$ cat config.mk
export PLATFORM = ihp-sg13g2
export DESIGN_NAME = compare_seq
export DESIGN_NICKNAME = d
export VERILOG_FILES = /design/src/rtl/compare_seq.sv
export SDC_FILE = /design/constraint.sdc
export NUM_CORES = 1
export LEC_CHECK = 0
export BUFFER_PORTS_ARGS = -buffer_cell sg13g2_buf_2
export CAP_MARGIN = 20
export CORE_ASPECT_RATIO = 0.6
export CORE_MARGIN = 20
export CORE_UTILIZATION = 49
export CTS_BUF_LIST = sg13g2_buf_2 sg13g2_buf_4 sg13g2_buf_8
export DETAILED_ROUTE_END_ITERATION = 7
export PLACE_DENSITY_LB_ADDON = 0.1
export SKIP_LAST_GASP = 1
export SLEW_MARGIN = 20
export SYNTH_ARGS = -nofsm -noshare
export SYNTH_HDL_FRONTEND = slang
export SYNTH_SLANG_ARGS = --single-unit
$ cat constraint.sdc
create_clock -name clk -period 1.9 [get_ports clk]
set_input_delay 0.57 -clock clk [delete_from_list [all_inputs] [get_ports clk]]
set_output_delay 0.57 -clock clk [all_outputs]
set_load 0.02 [all_outputs]
$ cat src/rtl/compare_seq.sv
// compare_seq: multi-cycle magnitude comparator for SLT/SLTU and branch-compare
// offload. Operands are scanned MSB-first, one DIGIT-bit slice per cycle, and
// the scan stops at the first differing digit. Signed compares reuse the
// unsigned datapath by flipping the sign bit of both operands at capture.
//
// Handshakes (both ports): a transfer happens on a rising edge where valid and
// ready are both high. in_ready is high only in IDLE. out_valid is high only in
// DONE and, together with the result, is held until out_ready is seen. No
// output depends combinationally on in_valid or out_ready.
module compare_seq #(
    parameter int WIDTH = 32,
    parameter int DIGIT = 4
) (
    input  logic             clk,
    input  logic             rst,
    input  logic             in_valid,
    output logic             in_ready,
    input  logic [WIDTH-1:0] a,
    input  logic [WIDTH-1:0] b,
    input  logic             is_signed,
    output logic             out_valid,
    input  logic             out_ready,
    output logic             lt,
    output logic             eq,
    output logic             gt,
    output logic [31:0]      out_data
);

    localparam int NDIG = WIDTH / DIGIT;
    localparam int CW   = (NDIG > 1) ? $clog2(NDIG) : 1;
    localparam logic [WIDTH-1:0] SIGN_BIT = {1'b1, {(WIDTH-1){1'b0}}};

    typedef enum logic [1:0] {
        IDLE = 2'd0,
        SCAN = 2'd1,
        DONE = 2'd2
    } state_t;

    state_t state, state_n;

    logic [WIDTH-1:0] a_r, b_r;
    logic [CW-1:0]    cnt;
    logic [DIGIT-1:0] a_dig, b_dig;
    logic             lt_r, eq_r, gt_r;
    logic [31:0]      out_data_r;

    // Select the digit addressed by cnt from both captured operands.
    always_comb begin
        a_dig = '0;
        b_dig = '0;
        for (int i = 0; i < NDIG; i++) begin
            if (cnt == CW'(i)) begin
                a_dig = a_r[i*DIGIT +: DIGIT];
                b_dig = b_r[i*DIGIT +: DIGIT];
            end
        end
    end

    // State register.
    always_ff @(posedge clk or posedge rst) begin
        if (rst) state <= IDLE;
        else     state <= state_n;
    end

    // Next-state logic: scan ends on a differing digit or after digit 0.
    always_comb begin
        state_n = state;
        case (state)
            IDLE:    if (in_valid) state_n = SCAN;
            SCAN:    if ((a_dig != b_dig) || (cnt == '0)) state_n = DONE;
            DONE:    if (out_ready) state_n = IDLE;
            default: state_n = IDLE;
        endcase
    end

    // Datapath: operand capture, digit counter and registered result flags.
    always_ff @(posedge clk or posedge rst) begin
        if (rst) begin
            a_r        <= '0;
            b_r        <= '0;
            cnt        <= '0;
            lt_r       <= 1'b0;
            eq_r       <= 1'b0;
            gt_r       <= 1'b0;
            out_data_r <= 32'h0;
        end else begin
            case (state)
                IDLE: begin
                    if (in_valid) begin
                        // Biasing the sign bit maps two's-complement order onto unsigned order.
                        a_r        <= is_signed ? (a ^ SIGN_BIT) : a;
                        b_r        <= is_signed ? (b ^ SIGN_BIT) : b;
                        cnt        <= CW'(NDIG - 1);
                        lt_r       <= 1'b0;
                        eq_r       <= 1'b0;
                        gt_r       <= 1'b0;
                        out_data_r <= 32'h0;
                    end
                end
                SCAN: begin
                    if (a_dig > b_dig) begin
                        gt_r <= 1'b1;
                    end else if (a_dig < b_dig) begin
                        lt_r       <= 1'b1;
                        out_data_r <= 32'h1;
                    end else if (cnt == '0) begin
                        eq_r <= 1'b1;
                    end else begin
                        cnt <= cnt - CW'(1);
                    end
                end
                DONE: begin
                    // Flags return to zero once the result has been taken.
                    if (out_ready) begin
                        lt_r       <= 1'b0;
                        eq_r       <= 1'b0;
                        gt_r       <= 1'b0;
                        out_data_r <= 32'h0;
                    end
                end
                default: begin
                    cnt <= '0;
                end
            endcase
        end
    end

    assign in_ready  = (state == IDLE);
    assign out_valid = (state == DONE);
    assign lt        = lt_r;
    assign eq        = eq_r;
    assign gt        = gt_r;
    assign out_data  = out_data_r;

endmodule

==> results.tsv, run 1 <==
stage	metric	value	unit
setup_path	cp-startpoint	cnt[1]	
setup_path	endpoint	cnt[0]	
clock_network	clkLatencyLatePin	0.23	ns
power	p_leak	374.9	nW
floorplan	dieArea	24980	µm²
synthesis	syn_avg_cell_area	22.02	µm²
clock_network	root_buffer	buf_8	
sta	slew_violations	0	
setup_path	r2r_setup_slack	0.18	ns
power	p_sw	1.608	mW
sta	maxSlewHeadroom	0.8683	
floorplan	n_tap_cell	0	
floorplan	start_util	0.5125	
synthesis	synth_cells	305	
sta	fin_tns_setup	0	ns
placement	gp_congestion	0.5295	
power	power_frac_comb	0.317	
placement	io_buffers	74	
synthesis	synthDistinctLibCells	33	
sta	hold_violations	0	
global_routing	grt_overflow	0	
detailed_routing	drc	0	
detailed_routing	drt.antenna.violating_nets	0	
power	p_int	4.858	mW
floorplan	dieHeight	130.7	µm
clock_network	tritoncts	built	
synthesis	ys_seq_area_frac	0.5253	
sta	setup_viol	0	
setup_path	r2r_start	cnt[1]	
setup_path	r2r-end	cnt[0]	
cells_and_area	syn2layout_area_growth	18.05	%
clock_network	cts_buffer_depth	2	
cells_and_area	fillers	675	
clock_network	clock-sinks	72	
sta	grt_setup_unrepaired	false	
global_routing	grt_pass1_wl	19280	µm
setup_path	setup.worst_path.start_class	register	
power	ir_worst_vdd	8.996	mV
cells_and_area	postLayoutCoreUtil	0.6050	
detailed_routing	metal2_length	6106	µm
setup_path	required	2.01	ns
clock_network	ctsHoldBuffers	0	
clock_network	ctsResizeCount	0	
sta	worstMarginPinSlew	0.3303	ns
placement	dp_hpwl	10190	µm
power	pwr-share-seq	0.514	
detailed_routing	route.detailed.wl_per_inst	29.10	µm
clock_network	postCtsSetupBuffers	0	
power	clockPowerShare	0.169	
min_path	whs_path_depth	2	
detailed_routing	wl_metal4	121	µm
flow_run	maxCapViolations	0	
setup_path	arrival	1.83	ns
cells_and_area	diodes	0	
status	status	finished with violations	
sta	drv_fanout	1	
sta	max_freq	581.0	MHz
global_routing	grt_usage	0.06952	
clock_network	cts.clk_slew.worst_paths	0.03	ns
detailed_routing	wl_metal3	6283	µm
sta	fin_crit_sh	0.9059	
power	p_sw_frac	0.2487	
floorplan	row_count	23	
min_path	hp-class	register to register	
synthesis	yosysWarnings	1	
setup_path	path_max_fanout	8	
detailed_routing	wl	12510	µm
clock_network	cts_buffers	17	
floorplan	core	13100	µm²
setup_path	crit_path_end_kind	register	
power	p_per_area	815.7	nW/µm²
sta	period_needed	1.721	ns
global_routing	antenna_found_initial	0	
floorplan	fp.dieW	191.1	µm
setup_path	ff2ff_path_depth	9	
sta	clock_skew	0.007931	ns
status	violations	max-fanout violations	
global_routing	grt_max_degree	17	
floorplan	ios	106	
cells_and_area	nets	493	
clock_network	h-tree-depth	4	
detailed_routing	avgViaCountPerCell	5.700	
cells_and_area	drive_gt1_frac	0.2512	
detailed_routing	dr.pass1.iters	4	
synthesis	syn_area	6715	µm²
detailed_routing	drtIter0Drc	115	
setup_path	crit_type	register to register	
global_routing	grt_pass1_vias	2759	
detailed_routing	route.vias.total	2451	
synthesis	ys_ff_latch	72	
-- power groups by stage --
stage	registers (mW)	clock network, mW	logic [mW]
2_1_floorplan	3.24	0	1.75
3_3_place_gp	3.36	0	2.01
3_5_place_dp	3.36	0	2.04
4_1_cts	3.34	1.10	2.06
5_1_grt	3.39	1.16	2.23
6_report	3.33	1.09	2.05
-- stage by stage --
stage	std cells	hold slack [ns]	instance area, µm²	worst slack (ns)	power (mW)
floorplan	335	0.2623	6935	0.4971	4.986
global placement	405	0.2813	7483	0.2082	5.375
detailed placement	405	0.2787	7483	0.1802	5.397
CTS	430	0.2875	7927	0.1609	6.500
global route	430	0.2960	7927	0.03939	6.788
finish	430	0.2894	7927	0.1788	6.466
-- Yosys cell counts --
cell type  count  area share
inv_2          3      0.0032
nand3b_1       4      0.0076
tielo          1      0.0011
nor4_2         1      0.0032
inv_1          2      0.0016
mux2_1        70        0.19
or2_1          2      0.0027
xnor2_1        3      0.0065
buf_16         1      0.0068
a21o_1         5      0.0095
nand2_1       12       0.013
mux4_1         9       0.051
dfrbpq_1      72        0.53
nand2b_1       7      0.0095
a21oi_1        2      0.0027
nor3_1         2      0.0027
a22oi_1        1      0.0016
nand3_1        4      0.0054
nor2b_1        7      0.0095
and2_1         5      0.0068
buf_8          6       0.021
and4_1         1      0.0022
nor2_1         9      0.0097
buf_1         39       0.042
mux2_2         3      0.0089
a221oi_1       6       0.013
o21ai_1       18       0.024
or4_1          1      0.0022
nor4_1         2      0.0032
buf_4          2      0.0043
nand4_1        1      0.0016
a21oi_2        2      0.0043
xor2_1         2      0.0043
-- cell families (layout without fill, tap and decap cells) --
kind of cell	after synthesis	count (layout)	share of synthesized area
AND/OR/NAND/NOR	58	58	0.07917
buffers and inverters	53	148	0.07917
other	1	31	0.001081
flip-flops	72	72	0.5253
AO/OA/AOI/OAI	34	34	0.05539
multiplexers	82	82	0.2491
XOR/XNOR	5	5	0.01081
-- flip-flops by register name (all words and copies together), names as in the netlist --
name,cells
a_r,32
b_r,32
cnt,3
eq,1
gt,1
out_data,1
state,2
-- cells in the final DEF (no fill, tap or decap), types with 4 or more instances in the layout --
cell      instances
a21o_1            5
a221oi_1          6
and2_1            5
buf_1            37
buf_2            78
buf_8            20
dfrbpq_1         72
inv_1             9
inv_2             4
mux2_1           70
mux4_1            9
nand2_1          12
nand2b_1          7
nand3_1           4
nand3b_1          4
nor2_1            9
nor2b_1           7
o21ai_1          18
tielo            31
-- worst min path at each step --
stage                       start  endpoint  slack [ns]
after global placement         eq        eq        0.28
after global routing           eq        eq        0.30
final                          gt        gt        0.29
after CTS                      eq        eq        0.29
after detailed placement       eq        eq        0.28
after floorplan           a_r[31]   a_r[31]        0.26
-- final cells by class --
cell class                 count  area, µm²  area share
clock buffer                  17      401.0     0.05058
clock inverter                 8      43.55    0.005493
inverter                       5      34.47    0.004349
multi-input combinational    179       2649      0.3342
sequential                    72       3527      0.4450
tie                           31      225.0     0.02838
timing repair buffer         118       1047      0.1321
-- critical path, cell delays in order, from the launching register on --
cell and delay (ns):
dfrbpq_1 0.30, buf_1 0.26, mux2_2 0.23, nand2_1 0.04
a21o_1 0.12, a21o_1 0.11, nand4_1 0.10, buf_1 0.17
or4_1 0.21, nand3_1 0.05
-- routing by layer --
metal / up-vias / share of wire / track usage
Metal5: - / 0 / 0
Metal2: 1088 / 0.49 / 0.1534
Metal4: 0 / 0.0097 / 0
Metal1: 1339 / - / -
Metal3: 24 / 0.50 / 0.1271
Power figures use the tool's default switching activity.
==> run 2: changes to the inputs <==
ABC_AREA = 1   (was not set)
CORE_UTILIZATION = 51   (was 49)
==> run 2 against run 1 <==
The run still ends with max-fanout violations unresolved. Final cell count is 49% higher. Hold slack worse by 0.0024 ns. Worst setup slack better by 0.0046 ns. Synthesized cell count is 72% higher.
==> results.tsv, run 2 <==
stage	metric	value	unit
cells_and_area	top_regs	a_r: 32 flops, b_r: 32 flops, cnt: 3 flops	
setup_path	worstPathCellList	nand2_2 > nor2_2 > buf_1 > nand2_2 > o21ai_1 > nor2_1 > nand2_2 > o21ai_1 > nor2_2 > nand2_2 > nand2_2 > nand3_1 > nand2_2	
clock_network	ctsResizeCount	0	
global_routing	grt_pass1_vias	3906	
sta	clock_skew	0.002662	ns
clock_network	cts_buffer_depth	2	
setup_path	path_max_fanout	8	
sta	drv_fanout	1	
global_routing	antenna_found_initial	0	
floorplan	row_count	24	
setup_path	setup.worst_path.start_class	register	
global_routing	grt_max_degree	17	
sta	slew_violations	0	
clock_network	root_buffer	buf_8	
detailed_routing	drt.antenna.violating_nets	0	
global_routing	grt_overflow	0	
floorplan	start_util	0.5370	
floorplan	dieHeight	135.4	µm
placement	gp_congestion	0.5236	
sta	setup_viol	0	
setup_path	required	2.01	ns
cells_and_area	diodes	0	
power	p_leak	395.5	nW
clock_network	cts.clk_slew.worst_paths	0.03	ns
sta	grt_setup_unrepaired	false	
status	violations	max-fanout violations	
synthesis	synthDistinctLibCells	25	
clock_network	postCtsSetupBuffers	0	
min_path	hp-class	register to register	
detailed_routing	wl	16410	µm
sta	worstMarginPinSlew	0.3225	ns
sta	fin_tns_setup	0	ns
synthesis	syn_avg_cell_area	14.72	µm²
clock_network	h-tree-depth	4	
synthesis	synthTopCellsByCount	76 x nor2_1, 72 x dfrbpq_1, 70 x nand2_1	
cells_and_area	fillers	790	
placement	io_buffers	74	
status	status	finished with violations	
synthesis	syn_area	7740	µm²
setup_path	crit_slowest_cell	dfrbpq_1	
flow_run	maxCapViolations	0	
detailed_routing	dr.pass1.iters	4	
setup_path	arrival	1.83	ns
detailed_routing	route.detailed.wl_per_inst	25.56	µm
detailed_routing	drtIter0Drc	170	
sta	maxSlewHeadroom	0.8714	
setup_path	critPathTopFamily	simple AND/OR/NAND/NOR gates	
setup_path	critical_path_buf_inv_count	1	
detailed_routing	route.vias.total	3457	
synthesis	synth_ff_type	dfrbpq_1	
power	p_per_area	827.2	nW/µm²
cells_and_area	layout_common_cells	77 x buf_2, 76 x nor2_1, 72 x dfrbpq_1	
synthesis	yosysWarnings	1	
floorplan	core	14410	µm²
setup_path	cp_slowest_stage_delay	0.30	ns
synthesis	synth_top_area_frac	0.4557	
floorplan	n_tap_cell	0	
sta	max_freq	582.6	MHz
cells_and_area	syn2layout_area_growth	14.72	%
sta	period_needed	1.717	ns
global_routing	grt_usage	0.08479	
cells_and_area	nets	705	
synthesis	yosys.area.top_type	dfrbpq_1	
synthesis	ys_ff_latch	72	
synthesis	post-synth-top-count-cell	nor2_1	
cells_and_area	drive_gt1_frac	0.2477	
clock_network	clock-sinks	72	
floorplan	ios	106	
synthesis	ys_seq_area_frac	0.4557	
sta	layout_setup_ws	0.1834	ns
power	ir_worst_vdd	7.254	mV
clock_network	tritoncts	built	
synthesis	synth_cells	526	
floorplan	fp.dieW	199.0	µm
cells_and_area	postLayoutCoreUtil	0.6161	
clock_network	ctsHoldBuffers	0	
detailed_routing	avgViaCountPerCell	5.385	
setup_path	crit_path_frequent_cell	nand2_2	
sta	fin_crit_sh	0.9035	
clock_network	clkLatencyLatePin	0.23	ns
setup_path	crit_type	register to register	
placement	pre_cts_slack	0.2062	ns
setup_path	crit_path_end_kind	register	
placement	dp_hpwl	13580	µm
synthesis	synth.area.top_cells	dfrbpq_1 46%, mux2_1 9.8%, nor2_1 7.1%	
cells_and_area	final_common_cell	buf_2	
clock_network	cts_buffers	17	
sta	hold_violations	0	
detailed_routing	drc	0	
floorplan	dieArea	26960	µm²
global_routing	grt_pass1_wl	25240	µm
==> run 2: changes by cell type in the layout (fill, tap and decap cells not counted), moves of 17 or more <==
cell,before,now
inv_1,9,52
nor2b_1,7,24
nor2_1,9,76
nand2_2,0,43
a21oi_1,2,31
mux2_1,70,42
nand2_1,12,70
==> run 2: per-stage QoR <==
step	instance area [µm²]	hold slack, ns	power [mW]	cells
floorplan	7960	0.2692	5.641	556
global placement	8435	0.2822	6.187	617
detailed placement	8435	0.2850	6.259	617
CTS	8880	0.2952	7.365	642
global route	8880	0.3065	7.804	642
finish	8880	0.2870	7.345	642
==> run 2: cells by family after synthesis <==
group,share of synthesized area
and+or+nand+nor,0.2822
AOI/OAI and AO/OA,0.05696
other,0.0009376
buffers and inverters,0.1020
muxes,0.09845
DFF,0.4557
xor gates and xnor gates,0.003751
==> run 2: path summary, 6_finish.rpt <==
kind                       slack (ns)       to  startpoint  cells past startpoint
setup reg to reg                 0.18   cnt[1]      cnt[1]                     13
setup / recovery                 0.18   cnt[1]      cnt[1]                     13
min in group asynchronous        0.61  b_r[23]         rst                      2
max in group asynchronous        0.82   a_r[2]         rst                      4
hold reg to reg                  0.29       eq          eq                      2
hold / removal                   0.29       eq          eq                      2
==> run 2: per-layer routing <==
layer   GRT usage  vias to the layer above  wire length, µm  part of all wire
Metal1          -                     1867                -                 -
Metal2     0.1795                     1538             7433              0.45
Metal3     0.1605                       46             8676              0.53
Metal4  0.0008532                        6              248             0.015
Metal5          0                        -               53            0.0032
==> run 2: worst register-to-register path, stage by stage, from the launching register on <==
cell      delay (ns)
dfrbpq_1        0.30
nand2_2         0.18
nor2_2          0.25
buf_1           0.17
nand2_2         0.07
o21ai_1         0.06
nor2_1          0.07
nand2_2         0.05
o21ai_1         0.08
nor2_2          0.06
nand2_2         0.06
nand2_2         0.07
nand3_1         0.12
nand2_2         0.06
==> run 2: layout make-up <==
cell class / count / area [µm²] / share of cell area
clock buffer: 17 / 401.0 / 0.04516
clock inverter: 8 / 43.55 / 0.004904
inverter: 51 / 290.3 / 0.03269
multi-input combinational: 350 / 3417 / 0.3848
sequential: 72 / 3527 / 0.3972
tie: 31 / 225.0 / 0.02534
timing repair buffer: 113 / 976.1 / 0.1099
==> run 2: report_power, final <==
part	total, mW	internal (mW)	switching, mW
Combinational	2.84	1.20	1.64
Clock	1.09	0.663	0.423
Sequential	3.42	3.06	0.359
Total	7.35	4.92	2.43
==> run 3: changes to the inputs <==
SETUP_SLACK_MARGIN = 0.5   (was not set)
==> run 3 against run 2 <==
The run still ends with max-fanout violations unresolved. First-iteration DRC count increased by 12%. Worst setup slack improved by 0.26 ns. Core utilization increased by 1.8 points. Sequential power about the same. Die area unchanged. Clock skew about the same.
==> results.tsv, run 3 (synthesized netlist as in run 2, its figures left out) <==
stage	metric	value	unit
status	status	finished with violations	
status	violations	max-fanout violations	
setup_path	crit_type	register to register	
power	ir_worst_vdd	17.11	mV
sta	clock_skew	0.003081	ns
detailed_routing	drtIter0Drc	191	
power	p_per_area	827.7	nW/µm²
clock_network	root_buffer	buf_8	
cells_and_area	layout_common_cells	85 x buf_2, 71 x nor2_1, 68 x nand2_1, 68 x dfrbpq_1, 52 x inv_1	
global_routing	grt_pass1_wl	25340	µm
detailed_routing	dr.pass1.iters	4	
setup_path	worstPathCellList	buf_1 > nand2_2 > nor2_2 > buf_2 > nand2_2 > o21ai_1 > nor2_1 > nand2_2 > o21ai_1 > nor2_2 > nand2_2 > nand2_2 > nand2_2 > nand2_2 > nand2_2	
sta	maxSlewHeadroom	0.8454	
cells_and_area	final_common_cell	buf_2	
sta	fin_tns_setup	0	ns
floorplan	dieArea	26960	µm²
floorplan	fp.dieW	199.0	µm
sta	layout_setup_ws	0.4391	ns
detailed_routing	avgViaCountPerCell	5.352	
flow_run	maxCapViolations	0	
global_routing	grt_pass1_vias	3938	
placement	io_buffers	74	
placement	pre_cts_slack	0.2068	ns
clock_network	cts_buffer_depth	2	
setup_path	path_depth	15	
setup_path	critPathTopFamily	simple AND/OR/NAND/NOR gates	
sta	hold_violations	0	
sta	slew_violations	0	
floorplan	n_tap_cell	0	
clock_network	cts.clk_slew.worst_paths	0.03	ns
cells_and_area	drive_gt1_frac	0.2803	
cells_and_area	diodes	0	
setup_path	ff2ff_path_depth	15	
detailed_routing	drt.antenna.violating_nets	0	
setup_path	arrival	1.58	ns
cells_and_area	nets	723	
detailed_routing	drc	0	
sta	setup_viol	0	
setup_path	r2r_setup_slack	0.44	ns
setup_path	cp_slowest_stage_delay	0.23	ns
min_path	hp-class	register to register	
floorplan	core	14410	µm²
global_routing	grt_usage	0.08545	
detailed_routing	route.vias.total	3532	
setup_path	crit_path_frequent_cell	nand2_2	
sta	period_needed	1.461	ns
cells_and_area	fillers	757	
cells_and_area	syn2layout_area_growth	18.03	%
clock_network	clock-sinks	72	
clock_network	cts_buffers	17	
clock_network	h-tree-depth	4	
sta	drv_fanout	1	
clock_network	clkLatencyLatePin	0.23	ns
detailed_routing	route.detailed.wl_per_inst	25.12	µm
sta	fin_crit_sh	0.7689	
setup_path	setup.worst_path.start_class	register	
floorplan	dieHeight	135.4	µm
detailed_routing	wl	16580	µm
floorplan	ios	106	
global_routing	grt_overflow	0	
placement	dp_hpwl	13530	µm
cells_and_area	postLayoutCoreUtil	0.6338	
setup_path	required	2.01	ns
setup_path	crit_path_end_kind	register	
power	p_leak	388.4	nW
floorplan	start_util	0.5370	
setup_path	critical_path_buf_inv_count	2	
setup_path	crit_slowest_cell	dfrbpq_2	
clock_network	tritoncts	built	
global_routing	grt_max_degree	17	
floorplan	row_count	24	
placement	gp_congestion	0.5314	
sta	max_freq	684.5	MHz
sta	grt_setup_unrepaired	true	
sta	worstMarginPinSlew	0.3876	ns
min_path	whs_path_depth	2	
cells_and_area	top_regs	a_r: 32 flops, b_r: 32 flops, cnt: 3 flops	
setup_path	path_max_fanout	7	
global_routing	antenna_found_initial	0	
==> run 3: worst paths after layout <==
| check | start | to |
|---|---|---|
| max reg2reg | cnt[0] | cnt[0] |
| min | b_r[0] | b_r[0] |
| min reg2reg | b_r[0] | b_r[0] |
| max | cnt[0] | cnt[0] |
| min in group asynchronous | rst | a_r[30] |
| max in group asynchronous | rst | a_r[22] |
==> run 3: report_power, final <==
group	total [mW]	switching [mW]	internal (mW)
logic	3.06	1.72	1.34
registers	3.42	0.352	3.07
clock network	1.08	0.421	0.662
total	7.56	2.49	5.07
==> run 3: routing by layer <==
metal / wire [µm] / GRT usage / up-vias
Metal1: - / - / 1909
Metal2: 7235 / 0.1701 / 1579
Metal3: 9119 / 0.1705 / 44
Metal4: 224 / 0 / 0
Metal5: 0 / 0 / -
==> run 3: area by class of cell <==
cell class,instances,area [µm²],area share
Sequential cell,72,3534,0.3869
Inverter,51,293.9,0.03217
Tie cell,31,225.0,0.02463
Clock buffer,17,401.0,0.04389
Timing Repair Buffer,131,1192,0.1305
Clock inverter,8,43.55,0.004767
Multi-Input combinational cell,350,3446,0.3772
==> run 3: through the flow <==
stage	hold slack [ns]	cell area, µm²	power, mW	cells
after CTS	0.2954	9076	7.519	654
after floorplan	0.2692	7963	5.639	556
final	0.2948	9136	7.562	660
after detailed placement	0.2870	8433	6.265	616
after global routing	0.3072	9136	8.021	660
after global placement	0.2835	8433	6.192	616
==> run 3: what timing repair did <==
| item | 4_1_cts | 5_1_grt |
|---|---|---|
| hold buffers | 0 | 0 |
| pin swaps | 9 | 4 |
| endpoints found under the setup margin | 8 | 11 |
| gates resized for setup | 24 | 4 |
| setup buffers | 13 | 6 |
==> run 3: worst register-to-register path: cells and delay by family (launching register included) <==
family	cells	stage delay, ns
simple gates	11	0.76
flops	1	0.23
buf+inv	2	0.23
compound gates	2	0.14
